This design was run with modified .lib files in place of the original ASAP7 PDK's. Gate delays, capacitances and power were changed (see the excerpt below), so these are not the results of the original ASAP7. The PDK's .lef, .gds and wire RC files are unchanged.

File: config.mk
export PLATFORM = asap7
export DESIGN_NAME = frame_uart_sender
export DESIGN_NICKNAME = d
export VERILOG_FILES = /design/src/rtl/frame_uart_sender.sv
export SDC_FILE = /design/constraint.sdc
export NUM_CORES = 1
export LEC_CHECK = 0
export BC_NLDM_LIB_FILES = /design/modified/asap7sc7p5t_AO_RVT_FF_nldm_211120.lib /design/modified/asap7sc7p5t_INVBUF_RVT_FF_nldm_220122.lib /design/modified/asap7sc7p5t_OA_RVT_FF_nldm_211120.lib /design/modified/asap7sc7p5t_SIMPLE_RVT_FF_nldm_211120.lib /design/modified/asap7sc7p5t_SEQ_RVT_FF_nldm_220123.lib
export BUFFER_PORTS_ARGS = -buffer_cell BUFx2_ASAP7_75t_R
export CORE_ASPECT_RATIO = 1.1
export CORE_MARGIN = 3
export CORE_UTILIZATION = 35
export CORNER = BC
export CTS_CLUSTER_DIAMETER = 5
export DETAILED_ROUTE_END_ITERATION = 8
export GPL_ROUTABILITY_DRIVEN = 0
export SLEW_MARGIN = 10
export SYNTH_ARGS = -nofsm -noshare
export SYNTH_HDL_FRONTEND = slang
export SYNTH_SLANG_ARGS = --single-unit
File: constraint.sdc
# times in ps, capacitances in fF
create_clock -name clk -period 324 [get_ports clk]
set_clock_uncertainty 20 [all_clocks]
set_input_delay 32.4 -clock clk [delete_from_list [all_inputs] [get_ports clk]]
set_output_delay 32.4 -clock clk [all_outputs]
set_load 5 [all_outputs]
File: src/rtl/frame_uart_sender.sv
// rtl/frame_uart_sender.sv - streams a packed edge-map frame buffer to uart_tx
// with an optional leading sync header byte.
module frame_uart_sender #(
  parameter int         DEPTH       = 5100,
  parameter int         ADDR_W      = $clog2(5100),
  parameter bit         HEADER_EN   = 1'b1,
  parameter logic [7:0] HEADER_BYTE = 8'hAA
) (
  input  logic              clk,
  input  logic              reset,
  input  logic              frame_tick,
  output logic [ADDR_W-1:0] rAddr,
  input  logic [7:0]        rData,
  output logic [7:0]        tx_data,
  output logic              tx_start,
  input  logic              tx_busy,
  output logic              busy,
  output logic              done,
  output logic              frame_drop
);

  typedef enum logic [2:0] {
    ST_IDLE,
    ST_READ,
    ST_LATCH,
    ST_START,
    ST_HOLD,
    ST_WAIT,
    ST_DONE
  } state_t;

  localparam logic [ADDR_W-1:0] LAST_ADDR = ADDR_W'(DEPTH - 1);

  state_t state;
  logic   hdr;

  always_ff @(posedge clk or posedge reset) begin
    if (reset) begin
      state      <= ST_IDLE;
      hdr        <= 1'b0;
      rAddr      <= '0;
      tx_data    <= '0;
      tx_start   <= 1'b0;
      done       <= 1'b0;
      frame_drop <= 1'b0;
    end else begin
      tx_start   <= 1'b0;
      done       <= 1'b0;
      // Frames are never queued: any tick outside idle is reported and dropped.
      frame_drop <= frame_tick && (state != ST_IDLE);
      case (state)
        ST_IDLE: begin
          if (frame_tick) begin
            rAddr <= '0;
            if (HEADER_EN) begin
              tx_data <= HEADER_BYTE;
              hdr     <= 1'b1;
              state   <= ST_START;
            end else begin
              state <= ST_READ;
            end
          end
        end
        ST_READ:  state <= ST_LATCH;
        ST_LATCH: begin
          tx_data <= rData;
          state   <= ST_START;
        end
        ST_START: begin
          if (!tx_busy) begin
            tx_start <= 1'b1;
            state    <= ST_HOLD;
          end
        end
        ST_HOLD:  state <= ST_WAIT;
        ST_WAIT: begin
          if (!tx_busy) begin
            if (hdr) begin
              hdr   <= 1'b0;
              state <= ST_READ;
            end else if (rAddr == LAST_ADDR) begin
              done  <= 1'b1;
              state <= ST_DONE;
            end else begin
              rAddr <= rAddr + 1'b1;
              state <= ST_READ;
            end
          end
        end
        ST_DONE: begin
          rAddr <= '0;
          state <= ST_IDLE;
        end
        default: state <= ST_IDLE;
      endcase
    end
  end

  assign busy = (state != ST_IDLE);

endmodule

File: asap7_excerpts/config.mk
# Excerpt of asap7/config.mk
# A value set with ?= is a default, which the design's own settings replace.
export DONT_USE_CELLS          = *x1p*_ASAP7* *xp*_ASAP7*
export DONT_USE_CELLS          += SDF* ICG*
export IO_PLACER_H             ?= M4
export IO_PLACER_V             ?= M5
export MIN_ROUTING_LAYER       ?= M2
export MIN_CLK_ROUTING_LAYER   ?= M4
export MAX_ROUTING_LAYER       ?= M7
File: asap7_excerpts/tech.lef
# Excerpt of asap7/lef/asap7_tech_1x_201209.lef
LAYER M1
  TYPE ROUTING ;
  DIRECTION VERTICAL ;
  PITCH 0.036 ;
  WIDTH 0.018 ;
END M1
LAYER M2
  TYPE ROUTING ;
  DIRECTION HORIZONTAL ;
  WIDTH 0.018 ;
  PITCH 0.045 0.036 ;
END M2
LAYER M3
  TYPE ROUTING ;
  DIRECTION VERTICAL ;
  PITCH 0.036 ;
  WIDTH 0.018 ;
END M3
LAYER M4
  TYPE ROUTING ;
  DIRECTION HORIZONTAL ;
  PITCH 0.048 ;
  WIDTH 0.024 ;
END M4
LAYER M5
  TYPE ROUTING ;
  DIRECTION VERTICAL ;
  PITCH 0.048 ;
  WIDTH 0.024 ;
END M5
LAYER M6
  TYPE ROUTING ;
  DIRECTION HORIZONTAL ;
  PITCH 0.064 ;
  WIDTH 0.032 ;
END M6
LAYER M7
  TYPE ROUTING ;
  DIRECTION VERTICAL ;
  PITCH 0.064 ;
  WIDTH 0.032 ;
  TYPE ROUTING ;
  DIRECTION VERTICAL ;
END M7
# Excerpt of asap7/lef/asap7sc7p5t_28_R_1x_220121a.lef
SITE asap7sc7p5t
  CLASS CORE ;
  SIZE 0.054 BY 0.270 ;
END asap7sc7p5t
File: asap7_excerpts/setRC.tcl
# Excerpt of asap7/setRC.tcl
# kohm/um and fF/um, for estimates until the routed wires are extracted.
set_layer_rc -layer M2 -resistance 4.62311E-02 -capacitance 1.84542E-01
set_layer_rc -layer M3 -resistance 3.63251E-02 -capacitance 1.53955E-01
set_layer_rc -layer M4 -resistance 2.03083E-02 -capacitance 1.89434E-01
set_layer_rc -layer M5 -resistance 1.93005E-02 -capacitance 1.71593E-01
set_layer_rc -layer M6 -resistance 1.18619E-02 -capacitance 1.76146E-01
set_layer_rc -layer M7 -resistance 1.25311E-02 -capacitance 1.47030E-01
set_wire_rc -signal -resistance 3.23151E-02 -capacitance 1.73323E-01
set_wire_rc -clock -resistance 5.13971E-02 -capacitance 1.44549E-01
File: asap7_excerpts/modified/cells.lib
/* modified .lib: these are not the original PDK's values */
/* An excerpt, not the whole library; the values are the modified ones that the flow read. Cells:
   for some kinds of gate, the type with the most total area after synthesis of the first run. It
   also covers part of the worst setup path after layout of the first run. Delay tables are given
   for some arcs of that path, cut to the rows and columns near its slews and loads. Further tables
   are examples, with their first few index points only. Units and nominal conditions, the same in
   each file, are given once. Everything else is left out. */
/* /design/modified/asap7sc7p5t_AO_RVT_FF_nldm_211120.lib (modified) */
library (asap7sc7p5t_AO_RVT_FF_nldm_211120) {
  delay_model : table_lookup;
  capacitive_load_unit (1,ff);
  leakage_power_unit : "1pW";
  time_unit : "1ps";
  voltage_unit : "1V";
  input_threshold_pct_fall : 50;
  input_threshold_pct_rise : 50;
  nom_voltage : 0.77;
  output_threshold_pct_fall : 50;
  output_threshold_pct_rise : 50;
  slew_lower_threshold_pct_fall : 10;
  slew_lower_threshold_pct_rise : 10;
  slew_upper_threshold_pct_fall : 90;
  slew_upper_threshold_pct_rise : 90;
  lu_table_template (delay_template_7x7_x1) {
    variable_1 : input_net_transition;
    variable_2 : total_output_net_capacitance;
  }
  cell (AO21x1_ASAP7_75t_R) {
    area : 0.08748;
    leakage_power () {
      value : 72.9934;
    }
    pin (Y) {
      direction : output;
      function : "(A1 * A2) + (B)";
      max_capacitance : 46.08;
      timing () {
        related_pin : "A2";
        timing_sense : positive_unate;
        timing_type : combinational;
        cell_fall (delay_template_7x7_x1) {
          index_1 ("5, 10, 20");
          index_2 ("2.88, 5.76, 11.52");
          values ( \
            "24.137, 32.6927, 49.3162", \
            "25.8159, 34.3816, 50.985", \
            "29.1125, 37.6807, 54.3099" \
          );
        }
      }
    }
    pin (A1) {
      direction : input;
      capacitance : 0.440206;
    }
    pin (A2) {
      direction : input;
      capacitance : 0.450263;
    }
    pin (B) {
      direction : input;
      capacitance : 0.450469;
    }
  }
}
/* /design/modified/asap7sc7p5t_INVBUF_RVT_FF_nldm_220122.lib (modified) */
library (asap7sc7p5t_INVBUF_RVT_FF_nldm_211120) {
  lu_table_template (delay_template_7x7_x1) {
    variable_1 : input_net_transition;
    variable_2 : total_output_net_capacitance;
  }
  power_lut_template (power_template_7x7_x1) {
    variable_1 : input_transition_time;
    variable_2 : total_output_net_capacitance;
  }
  cell (BUFx2_ASAP7_75t_R) {
    area : 0.0729;
    leakage_power () {
      value : 86.1088;
    }
    pin (Y) {
      direction : output;
      function : "A";
      max_capacitance : 92.16;
      timing () {
        related_pin : "A";
        timing_sense : positive_unate;
        timing_type : combinational;
        cell_rise (delay_template_7x7_x1) {
          index_1 ("5, 10");
          index_2 ("1.44, 2.88, 5.76");
          values ( \
            "16.8112, 19.841, 25.2134", \
            "18.8313, 21.8533, 27.229" \
          );
        }
      }
    }
    pin (A) {
      direction : input;
      capacitance : 0.455863;
    }
  }
  cell (INVx1_ASAP7_75t_R) {
    area : 0.04374;
    leakage_power () {
      value : 31.6377;
    }
    pin (Y) {
      direction : output;
      function : "!A";
      max_capacitance : 46.08;
      timing () {
        related_pin : "A";
        timing_sense : negative_unate;
        timing_type : combinational;
        cell_rise (delay_template_7x7_x1) {
          index_1 ("5, 10");
          index_2 ("0.72, 1.44, 2.88");
          values ( \
            "4.83918, 6.67921, 10.2823", \
            "6.21629, 8.24607, 11.8329" \
          );
        }
      }
      internal_power () {
        related_pin : "A";
        rise_power (power_template_7x7_x1) {
          index_1 ("5, 10");
          index_2 ("0.72, 1.44");
          values ( \
            "0.135819, 0.139881", \
            "0.130771, 0.133215" \
          );
        }
      }
    }
    pin (A) {
      direction : input;
      capacitance : 0.540136;
    }
  }
}
/* /design/modified/asap7sc7p5t_OA_RVT_FF_nldm_211120.lib (modified) */
library (asap7sc7p5t_OA_RVT_FF_nldm_211120) {
  lu_table_template (delay_template_7x7_x1) {
    variable_1 : input_net_transition;
    variable_2 : total_output_net_capacitance;
  }
  power_lut_template (power_template_7x7_x1) {
    variable_1 : input_transition_time;
    variable_2 : total_output_net_capacitance;
  }
  cell (OAI21x1_ASAP7_75t_R) {
    area : 0.11664;
    leakage_power () {
      value : 107.142;
    }
    pin (Y) {
      direction : output;
      function : "(!A1 * !A2) + (!B)";
      max_capacitance : 46.08;
      timing () {
        related_pin : "A2";
        timing_sense : negative_unate;
        timing_type : combinational;
        cell_rise (delay_template_7x7_x1) {
          index_1 ("40, 80");
          index_2 ("0.72, 1.44");
          values ( \
            "19.639, 23.5708", \
            "25.4966, 30.3668" \
          );
        }
      }
      internal_power () {
        related_pin : "B";
        when : "(!A1 * A2)";
        rise_power (power_template_7x7_x1) {
          index_1 ("5, 10, 20");
          index_2 ("0.72, 1.44");
          values ( \
            "0.403498, 0.4113", \
            "0.39415, 0.398858", \
            "0.394262, 0.397835" \
          );
        }
      }
    }
    pin (A1) {
      direction : input;
      capacitance : 1.06572;
    }
    pin (A2) {
      direction : input;
      capacitance : 0.927871;
    }
    pin (B) {
      direction : input;
      capacitance : 1.18585;
    }
  }
}
/* /design/modified/asap7sc7p5t_SIMPLE_RVT_FF_nldm_211120.lib (modified) */
library (asap7sc7p5t_SIMPLE_RVT_FF_nldm_250407) {
  lu_table_template (delay_template_7x7) {
    variable_1 : input_net_transition;
    variable_2 : total_output_net_capacitance;
  }
  cell (AND2x2_ASAP7_75t_R) {
    area : 0.08748;
    cell_leakage_power : 84.9922;
    leakage_power () {
      value : 84.9922;
    }
    pin (Y) {
      direction : output;
      function : "(A * B)";
      max_capacitance : 92.16;
      timing () {
        related_pin : "A";
        timing_sense : positive_unate;
        timing_type : combinational;
        cell_rise (delay_template_7x7) {
          index_1 ("5, 10");
          index_2 ("1.44, 2.88, 5.76");
          values ( \
            "24.3353, 28.5022, 35.6902", \
            "25.9596, 30.1225, 37.301" \
          );
        }
      }
    }
    pin (A) {
      direction : input;
      capacitance : 0.401524;
    }
    pin (B) {
      direction : input;
      capacitance : 0.409678;
    }
  }
  cell (NAND2x1_ASAP7_75t_R) {
    area : 0.08748;
    cell_leakage_power : 40.8928;
    leakage_power () {
      value : 40.8928;
    }
    pin (Y) {
      direction : output;
      function : "(!A) + (!B)";
      max_capacitance : 46.08;
      timing () {
        related_pin : "A";
        timing_sense : negative_unate;
        timing_type : combinational;
        cell_rise (delay_template_7x7) {
          index_1 ("5, 10");
          index_2 ("0.72, 1.44");
          values ( \
            "8.06514, 10.1475", \
            "9.76974, 11.8645" \
          );
        }
      }
    }
    pin (A) {
      direction : input;
      capacitance : 1.17609;
    }
    pin (B) {
      direction : input;
      capacitance : 1.1778;
    }
  }
  cell (NOR2x1_ASAP7_75t_R) {
    area : 0.08748;
    cell_leakage_power : 33.4872;
    leakage_power () {
      value : 33.4872;
    }
    pin (Y) {
      direction : output;
      function : "(!A * !B)";
      max_capacitance : 46.08;
      timing () {
        related_pin : "A";
        timing_sense : negative_unate;
        timing_type : combinational;
        cell_rise (delay_template_7x7) {
          index_1 ("5, 10");
          index_2 ("0.72, 1.44");
          values ( \
            "11.395, 14.5675", \
            "13.4417, 16.7155" \
          );
        }
      }
    }
    pin (A) {
      direction : input;
      capacitance : 0.81708;
    }
    pin (B) {
      direction : input;
      capacitance : 0.828143;
    }
  }
  cell (OR2x2_ASAP7_75t_R) {
    area : 0.08748;
    pin (Y) {
      direction : output;
      function : "(A) + (B)";
      max_capacitance : 92.16;
      timing () {
        related_pin : "A";
        timing_sense : positive_unate;
        timing_type : combinational;
        cell_fall (delay_template_7x7) {
          index_1 ("5, 10, 20");
          index_2 ("1.44, 2.88, 5.76");
          values ( \
            "19.4456, 22.3204, 27.1121", \
            "20.8331, 23.7056, 28.5035", \
            "23.448, 26.3216, 31.1142" \
          );
        }
      }
    }
    pin (A) {
      direction : input;
      capacitance : 0.556895;
    }
    pin (B) {
      direction : input;
      capacitance : 0.554881;
    }
  }
  cell (OR4x1_ASAP7_75t_R) {
    area : 0.10206;
    pin (Y) {
      direction : output;
      function : "(A) + (B) + (C) + (D)";
      max_capacitance : 46.08;
      timing () {
        related_pin : "D";
        timing_sense : positive_unate;
        timing_type : combinational;
        cell_fall (delay_template_7x7) {
          index_1 ("20, 40, 80, 160");
          index_2 ("0.72, 1.44, 2.88, 5.76, 11.52");
          values ( \
            "32.501, 35.8747, 41.3758, 50.6287, 67.1644", \
            "35.2816, 38.7269, 44.3073, 53.6392, 70.1939", \
            "39.2668, 42.8036, 48.5234, 58.0568, 74.8785", \
            "46.1015, 49.8359, 55.8309, 65.7026, 82.6431" \
          );
        }
      }
    }
    pin (A) {
      direction : input;
      capacitance : 0.637222;
    }
    pin (B) {
      direction : input;
      capacitance : 0.595236;
    }
    pin (C) {
      direction : input;
      capacitance : 0.593964;
    }
    pin (D) {
      direction : input;
      capacitance : 0.61153;
    }
  }
  cell (OR5x1_ASAP7_75t_R) {
    area : 0.11664;
    cell_leakage_power : 46.5864;
    leakage_power () {
      value : 46.5864;
    }
    pin (Y) {
      direction : output;
      function : "(A) + (B) + (C) + (D) + (E)";
      max_capacitance : 46.08;
    }
    pin (A) {
      direction : input;
      capacitance : 0.55032;
    }
    pin (B) {
      direction : input;
      capacitance : 0.506804;
    }
    pin (C) {
      direction : input;
      capacitance : 0.50486;
    }
    pin (D) {
      direction : input;
      capacitance : 0.505254;
    }
    pin (E) {
      direction : input;
      capacitance : 0.5448;
    }
  }
  cell (TIEHIx1_ASAP7_75t_R) {
    area : 0.04374;
    cell_leakage_power : 0.588095;
    leakage_power () {
      value : 0.588095;
    }
    pin (H) {
      direction : output;
      function : "1";
    }
  }
}
/* /design/modified/asap7sc7p5t_SEQ_RVT_FF_nldm_220123.lib (modified) */
library (asap7sc7p5t_SEQ_RVT_FF_nldm_220123) {
  lu_table_template (delay_template_7x7) {
    variable_1 : input_net_transition;
    variable_2 : total_output_net_capacitance;
  }
  power_lut_template (passive_power_template_7x1) {
    variable_1 : input_transition_time;
  }
  cell (DFFASRHQNx1_ASAP7_75t_R) {
    area : 0.37908;
    leakage_power () {
      value : 114.403;
    }
    pin (QN) {
      direction : output;
      function : "IQN";
      max_capacitance : 46.08;
      timing () {
        related_pin : "CLK";
        timing_sense : non_unate;
        timing_type : rising_edge;
        cell_fall (delay_template_7x7) {
          index_1 ("40, 80");
          index_2 ("2.88, 5.76, 11.52");
          values ( \
            "82.3027, 96.6643, 119.822", \
            "90.5153, 104.87, 128.053" \
          );
        }
      }
    }
    pin (CLK) {
      direction : input;
      capacitance : 0.493089;
      internal_power () {
        when : "(!D * !RESETN * !SETN * !QN)";
        rise_power (passive_power_template_7x1) {
          index_1 ("5, 10, 20");
          values ( \
            "0.304395, 0.299991, 0.295725" \
          );
        }
      }
    }
    pin (D) {
      direction : input;
      capacitance : 0.61096;
    }
    pin (RESETN) {
      direction : input;
      capacitance : 0.786851;
    }
    pin (SETN) {
      direction : input;
      capacitance : 1.14117;
    }
    ff (IQN,IQNN) {
      clear : "!SETN";
      clocked_on : "CLK";
      next_state : "!D";
      preset : "!RESETN";
    }
  }
}
Results with the modified .lib:
Word-level counts from Yosys, hierarchy flattened
Index checks and enable logic that the tools add are counted.
{"block": "word_totals", "ff_bits": 28, "input_bits": 12, "out_inout_bits": 25, "wordCells": 52}
{"block": "op_classes", "n_addsub": 1, "n_eq_ne": 12, "mux": 22, "n_reduce_logical": 10}
{"cell": "13-bit two-way mux", "count": 4}
{"cell": "13-bit case mux with 3 select lines", "count": 1}
{"cell": "3-bit case mux with 6 select lines", "count": 1}
{"cell": "8-bit case mux with 2 select lines", "count": 1}
{"cell": "3-bit two-way mux", "count": 5}
{"cell": "13-bit by 1-bit adder with 13-bit output, second input constant", "count": 1}
{"cell": "13-bit == test, second input constant", "count": 1}
{"cell": "2-bit != test, second input constant", "count": 5}
{"cell": "3-bit == test, second input constant", "count": 3}
{"cell": "1-bit two-way mux", "count": 8}
{"cell": "8-bit two-way mux", "count": 1}
{"cell": "3-bit by 2-bit == test with 1-bit output, second input constant", "count": 2}
{"cell": "3-bit AND reduction", "count": 2}
{"cell": "3-bit nonzero test", "count": 2}
{"cell": "5-bit AND reduction", "count": 1}
{"cell": "2-bit nonzero test", "count": 2}
{"cell": "3-bit by 1-bit == test with 1-bit output, second input constant", "count": 1}
{"cell": "3-bit zero test", "count": 1}
{"cell": "1-bit case mux with 2 select lines", "count": 1}
{"cell": "2-bit AND reduction", "count": 1}
{"cell": "1-bit logical AND", "count": 1}

Logic depth before layout (Yosys ltp)
Gate-level depths: netlist of the first run.
{"block": "logic_depth", "ltp_word": 5, "mapped_depth": 8, "ltp_nobuf": 5}

Worst setup path after synthesis of the first run
OpenSTA, ideal clock, no wires.
{"block": "synth_timing", "kind": "flip-flop to flip-flop", "startpoint": "register rAddr[4]", "endpoint": "register rAddr[11]", "t_arrival_ps": 255.3, "slack_ps": 23.8, "stages_incl_launch_ff": 8, "path_cell_list": "DFFASRHQNx1 > BUFx3 > OR5x1 > BUFx3 > OR4x1 > OR5x1 > OA21x2 > OAI21x1"}
{"block": "synth_between", "elab_chain_len": 5}
{"item": "start: declaration", "line_no": "12", "source": "output logic [ADDR_W-1:0] rAddr,"}
{"item": "start signal: assignment", "line_no": "85", "source": "rAddr <= rAddr + 1'b1;"}
{"item": "13-bit by 1-bit adder with 13-bit output", "line_no": "85"}
{"item": "13-bit two-way mux", "line_no": "81", "source": "end else if (rAddr == LAST_ADDR) begin"}
{"item": "13-bit two-way mux", "line_no": "78", "source": "if (hdr) begin"}
{"item": "13-bit two-way mux", "line_no": "77", "source": "if (!tx_busy) begin"}
{"item": "13-bit case mux with 3 select lines", "line_no": "51", "source": "case (state)"}
Several ways; a longest one is shown, not always the timed one. The select of a mux whose other input is x is not followed.
A chain may end at the register's enable or synchronous reset.

Worst setup path in the final report of the first run
{"block": "layout_timing", "startpoint": "register rAddr[8]", "endpoint": "register rAddr[6]"}
{"block": "layout_between", "elab_chain_len": 3}
{"item": "13-bit == test", "line_no": "81"}
{"item": "2-bit != test (no line)"}
{"item": "5-bit AND reduction (no line)"}
No other way between the ends.

Use of the excerpt's cells after synthesis of the first run
{"lib_cell": "DFFASRHQNx1", "count": 28, "area_um2": 10.614}
{"lib_cell": "INVx1", "count": 36, "area_um2": 1.575}
{"lib_cell": "OAI21x1", "count": 9, "area_um2": 1.050}
{"lib_cell": "OR5x1", "count": 9, "area_um2": 1.050}
{"lib_cell": "BUFx2", "count": 12, "area_um2": 0.875}
{"lib_cell": "OR4x1", "count": 7, "area_um2": 0.714}
{"lib_cell": "NOR2x1", "count": 8, "area_um2": 0.700}
{"lib_cell": "OR2x2", "count": 8, "area_um2": 0.700}
{"lib_cell": "AO21x1", "count": 7, "area_um2": 0.612}
{"lib_cell": "AND2x2", "count": 6, "area_um2": 0.525}
{"lib_cell": "NAND2x1", "count": 4, "area_um2": 0.350}
{"lib_cell": "TIEHIx1", "count": 1, "area_um2": 0.044}
{"lib_cell": "other types (16)", "count": 54, "area_um2": 6.240}
{"lib_cell": "total", "count": 189, "area_um2": 25.048}

Worst setup path after layout of the first run, arc by arc
With extracted wires. A load is pins plus wire; the timer also models wire resistance, so a delay can differ from the table's value at that load.
{"block": "layout_path_start", "kind": "flip-flop to flip-flop", "launch_clock_arrival_ps": 49.7}
{"lib_cell": "DFFASRHQNx1", "pins": "CLK -> QN", "edges": "rise -> fall", "input_wire_delay_ps": 0.0, "input_slew_ps": 47.0, "load_cap_fF": 3.17, "cell_delay_ps": 85.1, "t_out_ps": 134.8}
{"lib_cell": "OR4x1", "pins": "D -> Y", "edges": "fall -> fall", "input_wire_delay_ps": 0.1, "input_slew_ps": 42.8, "load_cap_fF": 3.42, "cell_delay_ps": 46.2, "t_out_ps": 181.2}
{"lib_cell": "OR4x1", "pins": "D -> Y", "edges": "fall -> fall", "input_wire_delay_ps": 0.2, "input_slew_ps": 28.6, "load_cap_fF": 1.74, "cell_delay_ps": 38.2, "t_out_ps": 219.5}
{"lib_cell": "OR2x2", "pins": "A -> Y", "edges": "fall -> fall", "input_wire_delay_ps": 0.1, "input_slew_ps": 19.0, "load_cap_fF": 3.93, "cell_delay_ps": 27.7, "t_out_ps": 247.4}
{"lib_cell": "AO21x1", "pins": "A2 -> Y", "edges": "fall -> fall", "input_wire_delay_ps": 0.2, "input_slew_ps": 17.2, "load_cap_fF": 8.74, "cell_delay_ps": 45.0, "t_out_ps": 292.5}
{"lib_cell": "OAI21x1", "pins": "A2 -> Y", "edges": "fall -> rise", "input_wire_delay_ps": 0.4, "input_slew_ps": 60.0, "load_cap_fF": 0.77, "cell_delay_ps": 22.9, "t_out_ps": 315.8}
{"block": "layout_capture", "t_arrival_ps": 315.8, "required_time_ps": 335.4, "slack_ps": 19.5}

Results with the modified .lib:
==> results of run 1 <==
## cell families after synthesis
| logic type | after synthesis | share of synthesized area |
|---|---|---|
| flops | 28 | 0.424 |
| buf+inv | 55 | 0.125 |
| other cells | 1 | 0.00175 |
| simple gates | 62 | 0.242 |
| compound gates | 43 | 0.208 |
## state kept, by name, indices dropped and copies added (netlist names)
| register | cells |
|---|---|
| hdr | 1 |
| tx_data | 8 |
| tx_start | 1 |
| state | 3 |
| done | 1 |
| frame_drop | 1 |
| rAddr | 13 |
## how the worst min path moves through the flow
stage                   from                      to  slack (ps)  depth (start not counted)
global route        rData[3]  tx_data[3]$_DFFE_PP0P_           5                          6
global placement    rData[3]  tx_data[3]$_DFFE_PP0P_          26                          3
CTS                  tx_busy    rAddr[4]$_DFFE_PP0P_           5                          4
detailed placement  rData[1]  tx_data[1]$_DFFE_PP0P_          25                          3
finish              rData[3]  tx_data[3]$_DFFE_PP0P_           7                          6
floorplan           rData[1]  tx_data[1]$_DFFE_PP0P_           9                          2
## stage by stage
step / cells / utilization / hold slack [ps] / total power [mW] / setup WS [ps]
after floorplan: 216 / - / 8.97 / 0.472 / 23.8
after global placement: 306 / 0.450 / 25.7 / 0.549 / 30.6
after detailed placement: 306 / 0.450 / 25.5 / 0.550 / 26.3
after CTS: 339 / 0.486 / 5.46 / 0.625 / 18.3
after global routing: 339 / 0.486 / 4.68 / 0.649 / 9.63
final: 339 / 0.486 / 6.97 / 0.617 / 19.5
## routing by layer
layer | share of wire | vias up | routed length (um) | GRT usage
M5 | 0.044 | 0 | 27 | 0.0114
M6 | 0 | 0 | 0 | 0
M7 | 0 | - | 0 | 0
M2 | 0.35 | 1110 | 219 | 0.0711
M1 | - | 793 | - | -
M4 | 0.12 | 22 | 76 | 0.0207
M3 | 0.48 | 104 | 295 | 0.0698
## cell usage after synthesis, types with 2 or more instances
cell | n | area share
OAI21x1 | 9 | 0.042
OA33x2 | 3 | 0.017
INVx1 | 36 | 0.063
AO21x1 | 7 | 0.024
OR2x2 | 8 | 0.028
NAND2x1 | 4 | 0.014
NAND3x1 | 2 | 0.013
AND4x1 | 4 | 0.016
AND2x2 | 6 | 0.021
OR3x1 | 9 | 0.031
AOI21x1 | 2 | 0.0093
BUFx2 | 12 | 0.035
OA21x2 | 7 | 0.029
AND3x1 | 4 | 0.014
AO22x1 | 4 | 0.021
AOI22x1 | 4 | 0.023
AO221x1 | 3 | 0.017
OR5x1 | 9 | 0.042
DFFASRHQNx1 | 28 | 0.42
NOR2x1 | 8 | 0.028
OA211x2 | 2 | 0.0093
OR4x1 | 7 | 0.029
BUFx3 | 6 | 0.021
## worst min-delay path: cells and delay by family
kind | cells | cell delay (ps)
AO/OA/AOI/OAI | 1 | 8
buffers and inverters | 5 | 65
## final cells by class
type	instances	area (um^2)
Timing Repair Buffer	76	5.70
Inverter	36	1.57
Tie cell	28	1.22
Fill cell	364	34.4
Clock inverter	1	0.0875
Clock buffer	3	0.219
Tap cell	62	1.81
Sequential cell	28	10.6
Multi-Input combinational cell	105	11.3
## power groups by stage
| stage | registers (mW) | clock network, mW | logic (mW) |
|---|---|---|---|
| floorplan | 0.189 | 0 | 0.283 |
| CTS | 0.200 | 0.0579 | 0.366 |
| detailed placement | 0.203 | 0 | 0.347 |
| global placement | 0.203 | 0 | 0.345 |
| finish | 0.200 | 0.0553 | 0.362 |
| global route | 0.204 | 0.0608 | 0.384 |
## repair_timing
action                                 CTS  global route
endpoints found under the hold margin   40             0
hold buffers                            29             0
setup buffers                            0             0
==> impl_metrics.yaml, run 1 <==
layout:
  final_cell_mix: "BUFx2 (68), INVx1 (36), DFFASRHQNx1 (28), TIEHIx1 (28), BUFx3 (11)"
  fin_area_um2: 32.5
  mostFrequentLayoutCell: "BUFx2"
  areaGrowthSynthToFinish_pct: 29.7
  nNetsFinal: 290
  antenna_cells: 0
  drive_gt1_frac: 0.390
routing:
  num_vias: 2029
  drt_pre_antenna_iters: 3
  drt-initial-drc-count: 52
  drc: 0
  detail-route-antenna-nets: 0
  viasPerCell: 5.99
  wire_per_inst_um: 1.83
  drt_wl_total_um: 619
critical_path:
  crit_cells: 5
  critPathArrivalTime_ps: 316
  setup.worst_path.start_class: "flip-flop"
  path_max_fanout: 7
  r2r_slack_ps: 20
  cp-startpoint: "rAddr[8]$_DFFE_PP0P_"
  path_buf_inv: 0
  endpoint_kind: "flip-flop"
  crit_family: "simple AND/OR/NAND/NOR gates"
  worst_path_most_repeated_cell: "OR4x1"
  crit_path_top_delay_cell: "DFFASRHQNx1"
  critPathCapture: "rAddr[6]$_DFFE_PP0P_"
  critPathKind: "reg2reg"
  crit_chain: "OR4x1 -> OR4x1 -> OR2x2 -> AO21x1 -> OAI21x1"
  r2r_end: "rAddr[6]$_DFFE_PP0P_"
  slowest_delay_ps: 85
  r2r-start: "rAddr[8]$_DFFE_PP0P_"
  r2r_cells: 5
  worst_ep_required_time_ps: 335
global_routing:
  grt_use_total: 0.0355
  grt_pass1_vias: 1905
  grt_first_pass_wirelength_um: 965
  overflow: 0
  grt_max_degree: 29
yosys:
  mappedNetlistArea_um2: 25.0
  ys_async_sr_fraction: 1.00
  synth_cells: 189
  syn_avg_cell_area_um2: 0.133
  ys.flop_type: "DFFASRHQNx1"
  ys_seq_area_frac: 0.424
  ys_ff_latch: 28
  synth.distinct_cells: 28
  yosysWarnings: 1
sta:
  worstMarginPinSlew_ps: 165
  maxSlewViolCount: 0
  layout_worst_path_cycle_share: 0.940
  grt_setup_unrepaired: "false"
  tns_ps: 0
  hold_viol_final: 0
  period_needed_ps: 304
  slew_headroom: 0.486
  max_freq_ghz: 3.28
  setup-violations-final: 0
clocking:
  cts_sinks: 28
  path_clk_slew_ps: 47
  root_buffer: "BUFx2"
  htree_num_levels: 1
  cts_buffer_depth: 2
  numCtsBuffers: 3
  cts_tree: "done"
  cts_resized: 0
  insertion_delay_ps: 52
place:
  place_area_um2: 30.1
  portBuffers: 36
  dp_hpwl_um: 478
floorplan:
  die_h_um: 14.9
  io_pins: 37
  fp.dieW_um: 14.1
  placementRows: 31
  core_area_um2: 66.9
  design.die.area_um2: 209
  start_util: 0.374
run_status:
  status: "finished, final reports clean"
power_and_ir_drop:
  swShare: 0.478
  seq_power_share: 0.324
  internal_power_mw: 0.322
  ir_drop_mv: 3.39
  clock_power_share: 0.090
  power_density_mw_per_mm2: 19000
  leakage_nw: 13.9
  switching_power_mw: 0.295
  combPwrFrac: 0.586
min_path:
  hold_path.class: "in2reg"
job:
  maxCapViolCount: 0
Power figures use the tool's default switching activity.
==> inputs of run 2 (changes only) <==
--- a/config.mk
+++ b/config.mk
@@ -7,14 +7,17 @@
 export LEC_CHECK = 0
 export BC_NLDM_LIB_FILES = /design/modified/asap7sc7p5t_AO_RVT_FF_nldm_211120.lib /design/modified/asap7sc7p5t_INVBUF_RVT_FF_nldm_220122.lib /design/modified/asap7sc7p5t_OA_RVT_FF_nldm_211120.lib /design/modified/asap7sc7p5t_SIMPLE_RVT_FF_nldm_211120.lib /design/modified/asap7sc7p5t_SEQ_RVT_FF_nldm_220123.lib
 export BUFFER_PORTS_ARGS = -buffer_cell BUFx2_ASAP7_75t_R
+export CELL_PAD_IN_SITES_DETAIL_PLACEMENT = 1
+export CELL_PAD_IN_SITES_GLOBAL_PLACEMENT = 2
 export CORE_ASPECT_RATIO = 1.1
 export CORE_MARGIN = 3
-export CORE_UTILIZATION = 35
+export CORE_UTILIZATION = 36
 export CORNER = BC
 export CTS_CLUSTER_DIAMETER = 5
 export DETAILED_ROUTE_END_ITERATION = 8
 export GPL_ROUTABILITY_DRIVEN = 0
-export SLEW_MARGIN = 10
+export PLACE_DENSITY_LB_ADDON = 0.1
+export SLEW_MARGIN = 0
 export SYNTH_ARGS = -nofsm -noshare
 export SYNTH_HDL_FRONTEND = slang
 export SYNTH_SLANG_ARGS = --single-unit
Results with the modified .lib:
==> impl_metrics.yaml, run 2 (synthesized netlist as in run 1, its figures left out) <==
layout:
  antenna_cells: 0
  n_fill_cell: 479
  nNetsFinal: 292
  fin_cells: 341
  drive_gt1_frac: 0.394
  final_cell_mix: "BUFx2 (68), INVx1 (36), DFFASRHQNx1 (28), TIEHIx1 (28), BUFx3 (13)"
  areaGrowthSynthToFinish_pct: 30.3
  largest_reg_flops: 13
  top_register: "rAddr"
  top_regs: "rAddr: 13 flops, tx_data: 8 flops, state: 3 flops"
  mostFrequentLayoutCell: "BUFx2"
critical_path:
  path_max_fanout: 10
  critPathArrivalTime_ps: 336
  r2r_end: "rAddr[1]$_DFFE_PP0P_"
  cp-startpoint: "rAddr[8]$_DFFE_PP0P_"
  critPathCapture: "rAddr[1]$_DFFE_PP0P_"
  r2r-start: "rAddr[8]$_DFFE_PP0P_"
  endpoint_kind: "flip-flop"
  r2r_cells: 5
  crit_path_top_delay_cell: "DFFASRHQNx1"
  slowest_delay_ps: 85
  setup.worst_path.start_class: "flip-flop"
  crit_family: "compound AO/OA/AOI/OAI gates"
  critPathKind: "reg2reg"
  crit_chain: "OR4x1 -> OR4x1 -> OAI21x1 -> OA33x2 -> OAI21x1"
  r2r_slack_ps: 16
  crit_cells: 5
  path_buf_inv: 0
  worst_ep_required_time_ps: 352
clocking:
  cts_tree: "done"
  cts_resized: 0
  path_clk_slew_ps: 44
  insertion_delay_ps: 51
  cts_buffer_depth: 2
  numCtsBuffers: 3
  root_buffer: "BUFx2"
  htree_num_levels: 1
  cts_hold_buf: 29
  cts_sinks: 28
  cts_setup_buffers: 0
sta:
  fin_ws_ps: 15.9
  grt_setup_unrepaired: "false"
  slew_headroom: 0.464
  setup-violations-final: 0
  max_freq_ghz: 3.25
  tns_ps: 0
  period_needed_ps: 308
  maxSlewViolCount: 0
  hold_viol_final: 0
  holdWs_ps: 8.47
  layout_worst_path_cycle_share: 0.951
  worstMarginPinSlew_ps: 172
routing:
  drt-m2-wl_um: 263
  wire_per_inst_um: 2.02
  detail-route-antenna-nets: 0
  viasPerCell: 6.06
  drc: 0
  m3RoutedLength_um: 338
  drt_pre_antenna_iters: 2
  m4_wirelength_um: 64
  drt_wl_total_um: 689
  num_vias: 2065
  drt-initial-drc-count: 53
global_routing:
  grt_first_pass_wirelength_um: 1070
  grt_use_total: 0.0402
  grt_max_degree: 29
  grt_pass1_vias: 2017
  overflow: 0
floorplan:
  core_area_um2: 66.0
  start_util: 0.380
  placementRows: 31
  design.die.area_um2: 206
  io_pins: 37
  fp.dieW_um: 14.0
  die_h_um: 14.7
place:
  dp_hpwl_um: 525
  dp_cells: 308
  portBuffers: 36
  place_ws_ps: 22.1
power_and_ir_drop:
  power_density_mw_per_mm2: 19100
  leakage_nw: 14.1
  ir_drop_mv: 3.50
job:
  maxCapViolCount: 0
run_status:
  status: "finished, final reports clean"
min_path:
  hold_path.class: "in2reg"
-- run 2: cell types whose count changed in the layout (fill, tap and decap cells not counted) --
cell	before	now
BUFx3	11	13
INVx2	0	1
INVx4	1	0
-- run 2: final cells by class --
type | instances | area (um^2) | share of cell area
multi-input combinational | 105 | 11.3 | 0.345
sequential | 28 | 10.6 | 0.325
timing repair buffer | 78 | 5.88 | 0.180
tap | 62 | 1.81 | 0.0554
inverter | 36 | 1.57 | 0.0482
tie | 28 | 1.22 | 0.0375
clock buffer | 3 | 0.219 | 0.00670
clock inverter | 1 | 0.0583 | 0.00179
-- run 2: power breakdown --
| group | leakage, nW | internal [mW] | switching (mW) | total, mW |
|---|---|---|---|---|
| sequential | 1.83 | 0.164 | 0.0328 | 0.197 |
| combinational | 12.1 | 0.148 | 0.227 | 0.376 |
| clock | 0.161 | 0.0140 | 0.0386 | 0.0526 |
| total | 14.1 | 0.326 | 0.299 | 0.625 |
-- run 2: how the worst min path moves through the flow --
stage | from | endpoint | depth (start not counted)
final | rData[3] | tx_data[3]$_DFFE_PP0P_ | 6
after global routing | rData[5] | tx_data[5]$_DFFE_PP0P_ | 6
after CTS | rData[5] | tx_data[5]$_DFFE_PP0P_ | 6
after floorplan | rData[1] | tx_data[1]$_DFFE_PP0P_ | 2
after global placement | rData[7] | tx_data[7]$_DFFE_PP0P_ | 3
after detailed placement | rData[1] | tx_data[1]$_DFFE_PP0P_ | 3
-- run 2: layer usage --
layer,up-vias,share of wire,GRT usage
M7,-,0,0
M6,0,0,0
M5,0,0.033,0.0108
M4,16,0.093,0.0165
M3,89,0.49,0.0831
M2,1163,0.38,0.0834
M1,797,-,-
-- run 2: stage by stage --
step / power [mW] / util / area [um^2]
2_1_floorplan: 0.472 / - / 26.2
3_3_place_gp: 0.555 / 0.458 / 30.3
3_5_place_dp: 0.560 / 0.458 / 30.3
4_1_cts: 0.632 / 0.495 / 32.6
5_1_grt: 0.656 / 0.495 / 32.6
6_report: 0.625 / 0.495 / 32.6
-- run 2: tightest hold or removal path, stage by stage --
cell	delay, ps
BUFx2	14
BUFx2	16
BUFx2	16
INVx1	4
BUFx2	15
AOI22x1	8
